**config.mk**
```make
export PLATFORM = ihp-sg13g2
export DESIGN_NAME = cpu_multicycle
export DESIGN_NICKNAME = d
export VERILOG_FILES = /design/src/rtl/cpu_multicycle.sv
export SDC_FILE = /design/constraint.sdc
export NUM_CORES = 1
export LEC_CHECK = 0
export BUFFER_PORTS_ARGS = -buffer_cell sg13g2_buf_2
export CAP_MARGIN = 20
export CORE_MARGIN = 24
export CORE_UTILIZATION = 30
export DETAILED_ROUTE_END_ITERATION = 12
export PLACE_DENSITY = 0.44
export RECOVER_POWER = 25
export SYNTH_ARGS = -nofsm -noshare
export SYNTH_HDL_FRONTEND = slang
export SYNTH_SLANG_ARGS = --single-unit
```
**constraint.sdc**
```tcl
create_clock -name clock -period 2.2 [get_ports clock]
set_input_delay 0.66 -clock clock [delete_from_list [all_inputs] [get_ports clock]]
set_output_delay 0.66 -clock clock [all_outputs]
set_load 0.01 [all_outputs]
```
**src/rtl/cpu_multicycle.sv**
```systemverilog
// Multi-cycle accumulator CPU over a single-port synchronous RAM: C/Z flags, output register,
// halt. Define CPU_STACK_EN to add CALL/RET with an internal return-address stack.
module cpu_multicycle #(
    parameter int unsigned MEM_ADDR_WIDTH = 8,
    parameter int unsigned MEM_DATA_WIDTH = 8,
    parameter int unsigned STACK_DEPTH    = 4
) (
    input  logic                      clock,
    input  logic                      rst,
    input  logic [MEM_DATA_WIDTH-1:0] mem_data_out,
    output logic [MEM_DATA_WIDTH-1:0] mem_data_in,
    output logic [MEM_ADDR_WIDTH-1:0] mem_address,
    output logic                      write_ena,
    output logic [MEM_DATA_WIDTH-1:0] out_data,
    output logic                      out_valid,
    output logic                      carry_flag,
    output logic                      zero_flag,
    output logic                      halted,
    output logic                      stack_fault
);
    typedef enum logic [2:0] {
        StFetch, StDecode, StOper, StOplatch, StMem, StMemexec, StHalt
    } state_e;

    typedef enum logic [3:0] {
        OpNop, OpLda, OpAdd, OpSub, OpSta, OpLdi, OpJmp, OpJc,
        OpJz, OpAnd, OpOr, OpXor, OpCall, OpRet, OpOut, OpHlt
    } op_e;

    state_e                    state_q, state_d;
    op_e                       ir_q, ir_d, dec_op;
    logic [MEM_ADDR_WIDTH-1:0] pc_q, pc_d, or_q, or_d, opnd, pc_inc;
    logic [MEM_DATA_WIDTH-1:0] a_q, a_d, out_q, out_d, logic_res;
    logic                      c_q, c_d, z_q, z_d, out_valid_q, out_valid_d;
    logic [MEM_DATA_WIDTH:0]   sum, diff;

    // Only the opcode nibble is kept; low bits of the opcode word are don't-care.
    assign dec_op = op_e'(mem_data_out[MEM_DATA_WIDTH-1 -: 4]);
    assign opnd   = MEM_ADDR_WIDTH'(mem_data_out);
    assign pc_inc = pc_q + MEM_ADDR_WIDTH'(1);
    assign sum    = {1'b0, a_q} + {1'b0, mem_data_out};
    assign diff   = {1'b0, a_q} + {1'b0, ~mem_data_out} + (MEM_DATA_WIDTH + 1)'(1);

    always_comb begin
        case (ir_q)
            OpAnd:   logic_res = a_q & mem_data_out;
            OpOr:    logic_res = a_q | mem_data_out;
            default: logic_res = a_q ^ mem_data_out;
        endcase
    end

`ifdef CPU_STACK_EN
    localparam int unsigned SpW = $clog2(STACK_DEPTH + 1);

    logic [MEM_ADDR_WIDTH-1:0] stack_q [STACK_DEPTH];
    logic [MEM_ADDR_WIDTH-1:0] stack_d [STACK_DEPTH];
    logic [MEM_ADDR_WIDTH-1:0] stack_top;
    logic [SpW-1:0]            sp_q, sp_d;
    logic                      fault_q, fault_d, stack_full, stack_empty;

    assign stack_full  = (sp_q == SpW'(STACK_DEPTH));
    assign stack_empty = (sp_q == '0);
    assign stack_fault = fault_q;

    always_comb begin
        stack_top = '0;
        for (int i = 0; i < int'(STACK_DEPTH); i++) begin
            if (sp_q == SpW'(i + 1)) stack_top = stack_q[i];
        end
    end
`else
    assign stack_fault = 1'b0;
`endif

    always_comb begin
        state_d     = state_q;
        pc_d        = pc_q;
        a_d         = a_q;
        ir_d        = ir_q;
        or_d        = or_q;
        c_d         = c_q;
        z_d         = z_q;
        out_d       = out_q;
        out_valid_d = 1'b0;
`ifdef CPU_STACK_EN
        sp_d        = sp_q;
        stack_d     = stack_q;
        fault_d     = fault_q;
`endif
        unique case (state_q)
            StFetch: state_d = StDecode;
            StDecode: begin
                ir_d    = dec_op;
                pc_d    = pc_inc;
                state_d = StFetch;
                case (dec_op)
                    OpLda, OpAdd, OpSub, OpSta, OpLdi, OpJmp, OpJc, OpJz,
                    OpAnd, OpOr, OpXor: state_d = StOper;
                    OpOut: begin
                        out_d       = a_q;
                        out_valid_d = 1'b1;
                    end
                    OpHlt: state_d = StHalt;
`ifdef CPU_STACK_EN
                    OpCall: state_d = StOper;
                    OpRet: begin
                        if (stack_empty) begin
                            fault_d = 1'b1;
                            pc_d    = pc_q;
                            state_d = StHalt;
                        end else begin
                            pc_d = stack_top;
                            sp_d = sp_q - SpW'(1);
                        end
                    end
`endif
                    default: ;
                endcase
            end
            StOper: state_d = StOplatch;
            StOplatch: begin
                or_d    = opnd;
                pc_d    = pc_inc;
                state_d = StFetch;
                case (ir_q)
                    OpLdi: begin
                        a_d = mem_data_out;
                        z_d = (mem_data_out == '0);
                    end
                    OpJmp: pc_d = opnd;
                    OpJc:  if (c_q) pc_d = opnd;
                    OpJz:  if (z_q) pc_d = opnd;
`ifdef CPU_STACK_EN
                    OpCall: begin
                        if (stack_full) begin
                            fault_d = 1'b1;
                            pc_d    = pc_q;
                            state_d = StHalt;
                        end else begin
                            // Return address is the word after the operand.
                            for (int i = 0; i < int'(STACK_DEPTH); i++) begin
                                if (sp_q == SpW'(i)) stack_d[i] = pc_inc;
                            end
                            sp_d = sp_q + SpW'(1);
                            pc_d = opnd;
                        end
                    end
`endif
                    default: state_d = StMem;
                endcase
            end
            StMem: state_d = (ir_q == OpSta) ? StFetch : StMemexec;
            StMemexec: begin
                state_d = StFetch;
                case (ir_q)
                    OpLda: begin
                        a_d = mem_data_out;
                        z_d = (mem_data_out == '0);
                    end
                    OpAdd: begin
                        {c_d, a_d} = sum;
                        z_d        = (sum[MEM_DATA_WIDTH-1:0] == '0);
                    end
                    OpSub: begin
                        {c_d, a_d} = diff;
                        z_d        = (diff[MEM_DATA_WIDTH-1:0] == '0);
                    end
                    OpAnd, OpOr, OpXor: begin
                        a_d = logic_res;
                        c_d = 1'b0;
                        z_d = (logic_res == '0);
                    end
                    default: ;
                endcase
            end
            StHalt: ;
            default: state_d = StFetch;
        endcase
    end

    always_ff @(posedge clock) begin
        if (rst) begin
            state_q     <= StFetch;
            pc_q        <= '0;
            a_q         <= '0;
            ir_q        <= OpNop;
            or_q        <= '0;
            c_q         <= 1'b0;
            z_q         <= 1'b0;
            out_q       <= '0;
            out_valid_q <= 1'b0;
`ifdef CPU_STACK_EN
            sp_q        <= '0;
            stack_q     <= '{default: '0};
            fault_q     <= 1'b0;
`endif
        end else begin
            state_q     <= state_d;
            pc_q        <= pc_d;
            a_q         <= a_d;
            ir_q        <= ir_d;
            or_q        <= or_d;
            c_q         <= c_d;
            z_q         <= z_d;
            out_q       <= out_d;
            out_valid_q <= out_valid_d;
`ifdef CPU_STACK_EN
            sp_q        <= sp_d;
            stack_q     <= stack_d;
            fault_q     <= fault_d;
`endif
        end
    end

    // Memory side is driven from registered state only, never from mem_data_out.
    assign mem_address = (state_q == StMem || state_q == StMemexec) ? or_q : pc_q;
    assign write_ena   = (state_q == StMem) && (ir_q == OpSta) && !rst;
    assign mem_data_in = a_q;
    assign out_data    = out_q;
    assign out_valid   = out_valid_q;
    assign carry_flag  = c_q;
    assign zero_flag   = z_q;
    assign halted      = (state_q == StHalt);

endmodule

```
==> results of run 1 <==
[worst paths after layout]
check,start,end,slack (ns),cells after the start
worst max register to register,state_q[1],mem_data_in[7],0.32,9
worst min register to register,out_data[4],out_data[4],0.29,2
worst min-delay path,out_data[4],out_data[4],0.29,2
worst max-delay path,mem_data_out[1],carry_flag,0.20,11
[layout by cell type (no fill, tap or decap), types with 9 or more instances in the layout]
| master | n |
|---|---|
| a21oi_1 | 64 |
| a22oi_1 | 13 |
| tiehi | 42 |
| nand3_1 | 20 |
| nor4_1 | 15 |
| buf_2 | 27 |
| a221oi_1 | 13 |
| nand2b_1 | 10 |
| mux2_1 | 14 |
| nor3_1 | 18 |
| dfrbpq_1 | 42 |
| nor2b_1 | 20 |
| xnor2_1 | 12 |
| inv_1 | 23 |
| o21ai_1 | 32 |
| buf_1 | 78 |
| nor2_1 | 48 |
| and2_1 | 12 |
| nand2_1 | 95 |
| buf_8 | 9 |
[sequential cells by signal, summed over array words and instances (netlist names)]
register	cells
mem_data_in	8
or_q	8
out_data	8
pc_q	8
ir_q	4
state_q	3
carry_flag	1
out_valid	1
zero_flag	1
[power breakdown]
part	internal [mW]	total [mW]	switching (mW)
sequential	1.05	1.07	0.0122
combinational	0.0691	0.205	0.135
clock	0.309	0.538	0.228
[routing by layer]
layer	track usage (%)	wire (um)
Metal5	0	0
Metal4	0.0453	363
Metal3	9.56	7560
Metal2	15.1	9380
[critical path, delay by kind of cell]
family / cells / cell delay [ns]
AO/OA/AOI/OAI: 5 / 0.70
AND/OR/NAND/NOR: 4 / 0.47
buffers and inverters: 2 / 0.21
[area by class of cell]
class	count	area [sq um]
Clock buffer	9	212
Tie cell	43	312
Fill cell	1486	13800
Clock inverter	6	32.7
Multi-Input combinational cell	427	4080
Sequential cell	42	2060
Inverter	17	92.5
Timing Repair Buffer	105	811
[cells by family after synthesis]
kind of cell              Yosys count  share of synthesized area [%]
xor gates and xnor gates           16                           3.46
other                               2                          0.216
DFF                                42                           30.6
muxes                              14                           3.78
AOI/OAI and AO/OA                 132                           19.8
buffers and inverters              69                           8.43
and+or+nand+nor                   265                           33.6
==> flow_summary.toml, run 1 <==
[route]
wl_um = 17300
dr.pass1.iters = 4
postRouteAntennaNets = 0
first_iter_violations = 198
vias_per_cell = 6.07
drc_errors = 0
dr_total_vias = 3937
wl_per_cell_um = 26.7

[worst_setup_path]
crit_required_ns = 2.25
path_class = "input pin to flip-flop"
cp-end-kind = "flip-flop"
crit_path_frequent_cell = "a221oi_1"
cp_slowest_cell = "a221oi_1"
start_kind = "input pin"
worstPathArrival_ns = 2.05
max_stage_delay_ns = 0.23
path_cells = "buf_2 > a22oi_1 > or4_1 > a221oi_1 > nor3_2 > a221oi_1 > buf_1 > o21ai_1 > a221oi_1 > nor4_1 > nor3_2"
worstPathMaxFanout = 5

[placement]
dpl.hpwl_um = 14000
port_buffers = 38
dp_slack_ns = 0.00931
place_area_sq_mm = 0.00737
gp_congestion = 0.490
dpl.cell_count = 634

[pwr]
pwr_density_cell_mw_per_mm2 = 238
ir_worst_vdd_mv = 9.63
p_leak_nw = 877
power.total_mw = 1.81

[layout]
fin_area_sq_mm = 0.00760
antenna_cells = 0
fin_cells = 649
drive_gt1_share_pct = 6.93
fin_nets = 655
utilization_pct = 35.4
syn_to_final_growth_pct = 13.1

[timing]
drv_fanout = 0
rsz0062_at_grt = "no"
whs_ns = 0.294
setup_ws_ns = 0.205
fin_tns_setup_ns = 0
worst_pin_slew_ns = 0.363
finalMaxSlewViolations = 0
hold_viol = 0
timing.final.crit_share_pct = 90.7
slew_headroom_pct = 85.5
setup_viol = 0
max_freq_ghz = 0.501
finClkSkew_ns = 0.00429
finalCriticalPeriod_ns = 2.00

[clock_network]
postCtsHoldBufs = 0
h-tree-depth = 3
clk_path_buf_depth = 2
cts_sinks = 42
postCtsSetupBuffers = 0
cts_tree = "done"
clk_pin_slew_worst_paths_ns = 0.03
ctsResizeCount = 0
cts-root-buf = "buf_8"
clock_latency_ns = 0.18
cts_made_buffers = 9

[die]
tap-cell-count = 0
die-height_um = 198
io_pins = 40
start_util_pct = 31.3
dieArea_sq_mm = 0.0390
die_w_um = 198
coreArea_sq_mm = 0.0214
rows = 38

[grt]
grt_pass1_wl_um = 27200
antenna_found_initial = 0
grt_start_max_net_pins = 9
grtUsageTotal_pct = 6.03
grt_pass1_vias = 4058
gr-total-overflow = 0

[logic_synthesis]
ys_warn_count = 1
yosysMostFrequentCell = "nand2_1"
syn_inst = 540
synth_area_leaders = "dfrbpq_1 (31%), nand2_1 (10%), a21oi_1 (8.6%), nor2_1 (5.2%), o21ai_1 (4.3%)"
synth_flop_cell = "dfrbpq_1"
ys_ff_latch = 42
synth_top_area_cell = "dfrbpq_1"
synth_common_cells = "nand2_1 (95), a21oi_1 (64), nor2_1 (48)"
synthDistinctLibCells = 37
avgSynthCellArea_sq_um = 12.4
yosysTopAreaCellShare_pct = 30.6
netlist_area_sq_mm = 0.00672
yosysSeqAreaShare_pct = 30.6

[min_path]
min_path_type = "flip-flop to flip-flop"

[run]
max_cap_viol_count = 0

[run_status]
status = "finished, final reports clean"
(Power assumes the default switching activity.)
==> run 2, diff against run 1 <==
--- a/config.mk
+++ b/config.mk
@@ -10,6 +10,7 @@
 export CORE_MARGIN = 24
 export CORE_UTILIZATION = 30
 export DETAILED_ROUTE_END_ITERATION = 12
+export MAX_ROUTING_LAYER = Metal4
 export PLACE_DENSITY = 0.44
 export RECOVER_POWER = 25
 export SYNTH_ARGS = -nofsm -noshare
==> run 2 against run 1 <==
  * Worst setup slack better by 0.0029 ns
  * Critical endpoint unchanged
  * Fmax up 0.15%
  * Clock power about the same
  * Critical path type unchanged
  * Largest cell class unchanged
  * Core utilization is the same
  * Wire length decreased by 0.16%
  * Register-to-register slack about the same
  * Clock skew hardly changed
==> flow_summary.toml, run 2 (same netlist as run 1, synthesis figures left out) <==
[timing]
finClkSkew_ns = 0.00427
max_freq_ghz = 0.502
hold_viol = 0
whs_ns = 0.294
finalMaxSlewViolations = 0
fin_tns_setup_ns = 0
timing.final.crit_share_pct = 90.6
rsz0062_at_grt = "no"
worst_pin_slew_ns = 0.360
drv_fanout = 0
slew_headroom_pct = 85.6
finalCriticalPeriod_ns = 1.99
setup_ws_ns = 0.207
setup_viol = 0

[worst_setup_path]
worstPathArrival_ns = 2.05
path_class = "input pin to flip-flop"
crit_path_start = "mem_data_out[1]"
cp-end-kind = "flip-flop"
regToRegStartpoint = "state_q[1]"
start_kind = "input pin"
worstPathMaxFanout = 5
crit_path_frequent_cell = "a221oi_1"
crit_required_ns = 2.25
path_cells = "buf_2 > a22oi_1 > or4_1 > a221oi_1 > nor3_2 > a221oi_1 > buf_1 > o21ai_1 > a221oi_1 > nor4_1 > nor3_2"
crit_family = "compound AO/OA/AOI/OAI gates"
cp_slowest_cell = "a221oi_1"
max_stage_delay_ns = 0.23
cp_num_buf_inv = 2

[placement]
dpl.hpwl_um = 14000
place_area_sq_mm = 0.00737
dp_slack_ns = 0.00931
port_buffers = 38
gp_congestion = 0.604

[clock_network]
postCtsSetupBuffers = 0
clk_path_buf_depth = 2
cts_made_buffers = 9
cts-root-buf = "buf_8"
cts_sinks = 42
cts_tree = "done"
h-tree-depth = 3
postCtsHoldBufs = 0
ctsResizeCount = 0
clock_latency_ns = 0.18
clk_pin_slew_worst_paths_ns = 0.03

[route]
wl_um = 17300
wl_per_cell_um = 26.6
dr_total_vias = 3943
vias_per_cell = 6.08
drc_errors = 0
first_iter_violations = 182
dr.pass1.iters = 4
postRouteAntennaNets = 0

[layout]
final_common_cell = "nand2_1"
num-fill-cells = 1486
final_cell_mix = "nand2_1 (95), buf_1 (78), a21oi_1 (64), nor2_1 (48)"
drive_gt1_share_pct = 6.93
fin_nets = 655
fin_area_sq_mm = 0.00760
antenna_cells = 0
syn_to_final_growth_pct = 13.1

[die]
die-height_um = 198
dieArea_sq_mm = 0.0390
start_util_pct = 31.3
coreArea_sq_mm = 0.0214
die_w_um = 198
tap-cell-count = 0
io_pins = 40
rows = 38

[grt]
gr-total-overflow = 0
antenna_found_initial = 0
grt_pass1_wl_um = 27200
grt_pass1_vias = 4078
grt_start_max_net_pins = 9
grtUsageTotal_pct = 8.36

[pwr]
pwr_density_cell_mw_per_mm2 = 238
p_leak_nw = 877
ir_worst_vdd_mv = 9.59

[run_status]
status = "finished, final reports clean"

[min_path]
holdCritStartpoint = "out_data[4]"
min_path_type = "flip-flop to flip-flop"

[run]
max_cap_viol_count = 0
run 2: cell counts in the layout (fill, tap and decap cells not counted):
Identical to the previous run, type by type.
run 2: worst paths after layout:
path	endpoint	slack, ns	depth (start not counted)
hold / removal	out_data[4]	0.29	2
hold reg to reg	out_data[4]	0.29	2
setup reg to reg	mem_data_in[7]	0.32	9
setup / recovery	carry_flag	0.21	11
run 2: final cells by class:
class	count	area, sq um	area share, %
repair buffers	105	811	10.7
tie cells	43	312	4.11
clock inverters	6	32.7	0.430
multi-input cells	427	4080	53.7
flip-flops and latches	42	2060	27.1
clock buffers	9	212	2.80
inverters	17	92.5	1.22
run 2: where the power goes:
part / switching, mW / internal, mW / total [mW]
Clock: 0.227 / 0.309 / 0.537
Combinational: 0.135 / 0.0691 / 0.204
Sequential: 0.0121 / 1.05 / 1.07
Total: 0.374 / 1.43 / 1.81
run 2: stage by stage:
step | utilization, % | instances | power [mW]
5_1_grt | 35.4 | 649 | 1.88
2_1_floorplan | - | 581 | 1.22
3_5_place_dp | 34.4 | 634 | 1.28
6_report | 35.4 | 649 | 1.81
4_1_cts | 35.5 | 649 | 1.83
3_3_place_gp | 34.4 | 634 | 1.28
run 2: tightest hold or removal path, cell delays in order, from the launching register on:
cell	delay, ns
dfrbpq_1	0.17
nand2_1	0.03
a21oi_1	0.05
run 2: layer usage:
| metal | wire length (um) | global-route usage, % | vias to the layer above |
|---|---|---|---|
| Metal3 | 7490 | 9.57 | 78 |
| Metal4 | 493 | 0.0453 | 0 |
| Metal2 | 9290 | 15.1 | 1799 |
| Metal5 | 0 | - | - |
| Metal1 | - | - | 2066 |
==> run 3, diff against run 2 <==
--- a/config.mk
+++ b/config.mk
@@ -7,11 +7,14 @@
 export LEC_CHECK = 0
 export BUFFER_PORTS_ARGS = -buffer_cell sg13g2_buf_2
 export CAP_MARGIN = 20
+export CELL_PAD_IN_SITES_DETAIL_PLACEMENT = 2
+export CELL_PAD_IN_SITES_GLOBAL_PLACEMENT = 2
+export CORE_ASPECT_RATIO = 1.4
 export CORE_MARGIN = 24
 export CORE_UTILIZATION = 30
 export DETAILED_ROUTE_END_ITERATION = 12
 export MAX_ROUTING_LAYER = Metal4
-export PLACE_DENSITY = 0.44
+export PLACE_DENSITY = 0.66
 export RECOVER_POWER = 25
 export SYNTH_ARGS = -nofsm -noshare
 export SYNTH_HDL_FRONTEND = slang
==> run 3 against run 2 <==
  * Cell count up 0.31%
  * Die area up 0.52%
  * Clock power down 1%
  * Total power about the same
  * Critical path type unchanged
  * Largest power group unchanged
==> flow_summary.toml, run 3 (same netlist as run 1, synthesis figures left out) <==
[run_status]
status = "finished, final reports clean"

[min_path]
min_path_type = "flip-flop to flip-flop"

[pwr]
swShare_pct = 20.8
power.share.combinational_pct = 11.7
seqPwrFrac_pct = 59.0
p_leak_nw = 889
ir_worst_vdd_mv = 4.71
p_clk_share_pct = 29.4
switching_power_uw = 375
intPower_mw = 1.43
pwr_density_cell_mw_per_mm2 = 238

[layout]
drive_gt1_share_pct = 6.45
antenna_cells = 0
syn_to_final_growth_pct = 13.2
fin_cells = 651
final_cell_mix = "nand2_1 (96), buf_1 (82), a21oi_1 (64), nor2_1 (48)"
fin_nets = 657
num-fill-cells = 1650
final_common_cell = "nand2_1"

[worst_setup_path]
crit_required_ns = 2.23
start_kind = "input pin"
crit_path_frequent_cell = "a221oi_1"
worstPathMaxFanout = 6
cp-end-kind = "flip-flop"
cp_slowest_cell = "or4_1"
crit_family = "compound AO/OA/AOI/OAI gates"
path_class = "input pin to flip-flop"
cp_num_buf_inv = 2
max_stage_delay_ns = 0.22
worstPathArrival_ns = 2.08
r2r_setup_slack_ns = 0.32
path_cells = "buf_2 > a22oi_1 > or4_1 > a221oi_1 > nor3_2 > a221oi_1 > buf_1 > xnor2_1 > nor3_1 > a21oi_1 > a221oi_1"

[placement]
port_buffers = 38
dpl.cell_count = 635
dpl.hpwl_um = 16500
gp_congestion = 0.622

[die]
die_w_um = 174
die-height_um = 225
coreArea_sq_mm = 0.0220
tap-cell-count = 0
start_util_pct = 30.6
rows = 46
io_pins = 40
dieArea_sq_mm = 0.0393

[grt]
grt_start_max_net_pins = 9
antenna_found_initial = 0
gr-total-overflow = 0
grt_pass1_wl_um = 31300
grtUsageTotal_pct = 9.55
grt_pass1_vias = 4327

[clock_network]
clk_path_buf_depth = 2
clock_latency_ns = 0.18
cts-root-buf = "buf_8"
cts_tree = "done"
cts_sinks = 42
cts_made_buffers = 9
ctsResizeCount = 0
postCtsSetupBuffers = 0
h-tree-depth = 3
clk_pin_slew_worst_paths_ns = 0.03
postCtsHoldBufs = 0

[timing]
timing.final.crit_share_pct = 92.7
finClkSkew_ns = 0.00330
whs_ns = 0.299
worst_pin_slew_ns = 0.347
max_freq_ghz = 0.490
setup_viol = 0
slew_headroom_pct = 86.1
fin_tns_setup_ns = 0
rsz0062_at_grt = "no"
drv_fanout = 0
finalCriticalPeriod_ns = 2.04
finalMaxSlewViolations = 0
hold_viol = 0

[route]
dr.pass1.iters = 4
wl_per_cell_um = 30.6
drc_errors = 0
vias_per_cell = 6.08
first_iter_violations = 254
postRouteAntennaNets = 0
dr_total_vias = 3956
wl_um = 19900

[run]
max_cap_viol_count = 0
run 3: tightest hold or removal path, delay by kind of cell, from the launching register on:
family | cells | cell delay, ns
simple gates | 1 | 0.04
flops | 1 | 0.17
compound gates | 1 | 0.05
run 3: metal layers:
| metal | share of wire [%] | track usage [%] | routed length (um) |
|---|---|---|---|
| Metal2 | 60 | 19.7 | 12000 |
| Metal5 | 0 | - | 0 |
| Metal3 | 37 | 8.97 | 7310 |
| Metal4 | 2.9 | 0.124 | 577 |
run 3: final timing paths:
path / from / end / cells past startpoint
setup reg to reg: state_q[2] / zero_flag / 9
setup / recovery: mem_data_out[1] / zero_flag / 11
hold / removal: out_data[7] / out_data[7] / 2
hold reg to reg: out_data[7] / out_data[7] / 2
run 3: final cells by class:
cell class                      count  area (sq um)  area share, %
Inverter                           17          92.5           1.22
Clock buffer                        9           212           2.79
Tie cell                           43           312           4.11
Clock inverter                      6          32.7          0.430
Multi-Input combinational cell    427          4070           53.6
Timing Repair Buffer              107           822           10.8
Sequential cell                    42          2060           27.1
run 3: stage by stage:
stage               utilization (%)  setup slack, ns  total power [mW]  instance area [sq um]
floorplan                         -            0.201              1.22                   7010
detailed placement             33.6          -0.0344              1.29                   7380
global placement               33.6           0.0480              1.28                   7380
finish                         34.6            0.160              1.81                   7600
CTS                            34.7            0.159              1.82                   7630
global route                   34.6           0.0161              1.88                   7600
run 3: power groups by stage:
| stage | Sequential [mW] | Clock (mW) | Combinational, mW |
|---|---|---|---|
| 3_3_place_gp | 1.08 | 0 | 0.206 |
| 2_1_floorplan | 1.07 | 0 | 0.151 |
| 5_1_grt | 1.07 | 0.578 | 0.238 |
| 3_5_place_dp | 1.08 | 0 | 0.211 |
| 4_1_cts | 1.07 | 0.545 | 0.212 |
| 6_report | 1.07 | 0.531 | 0.211 |
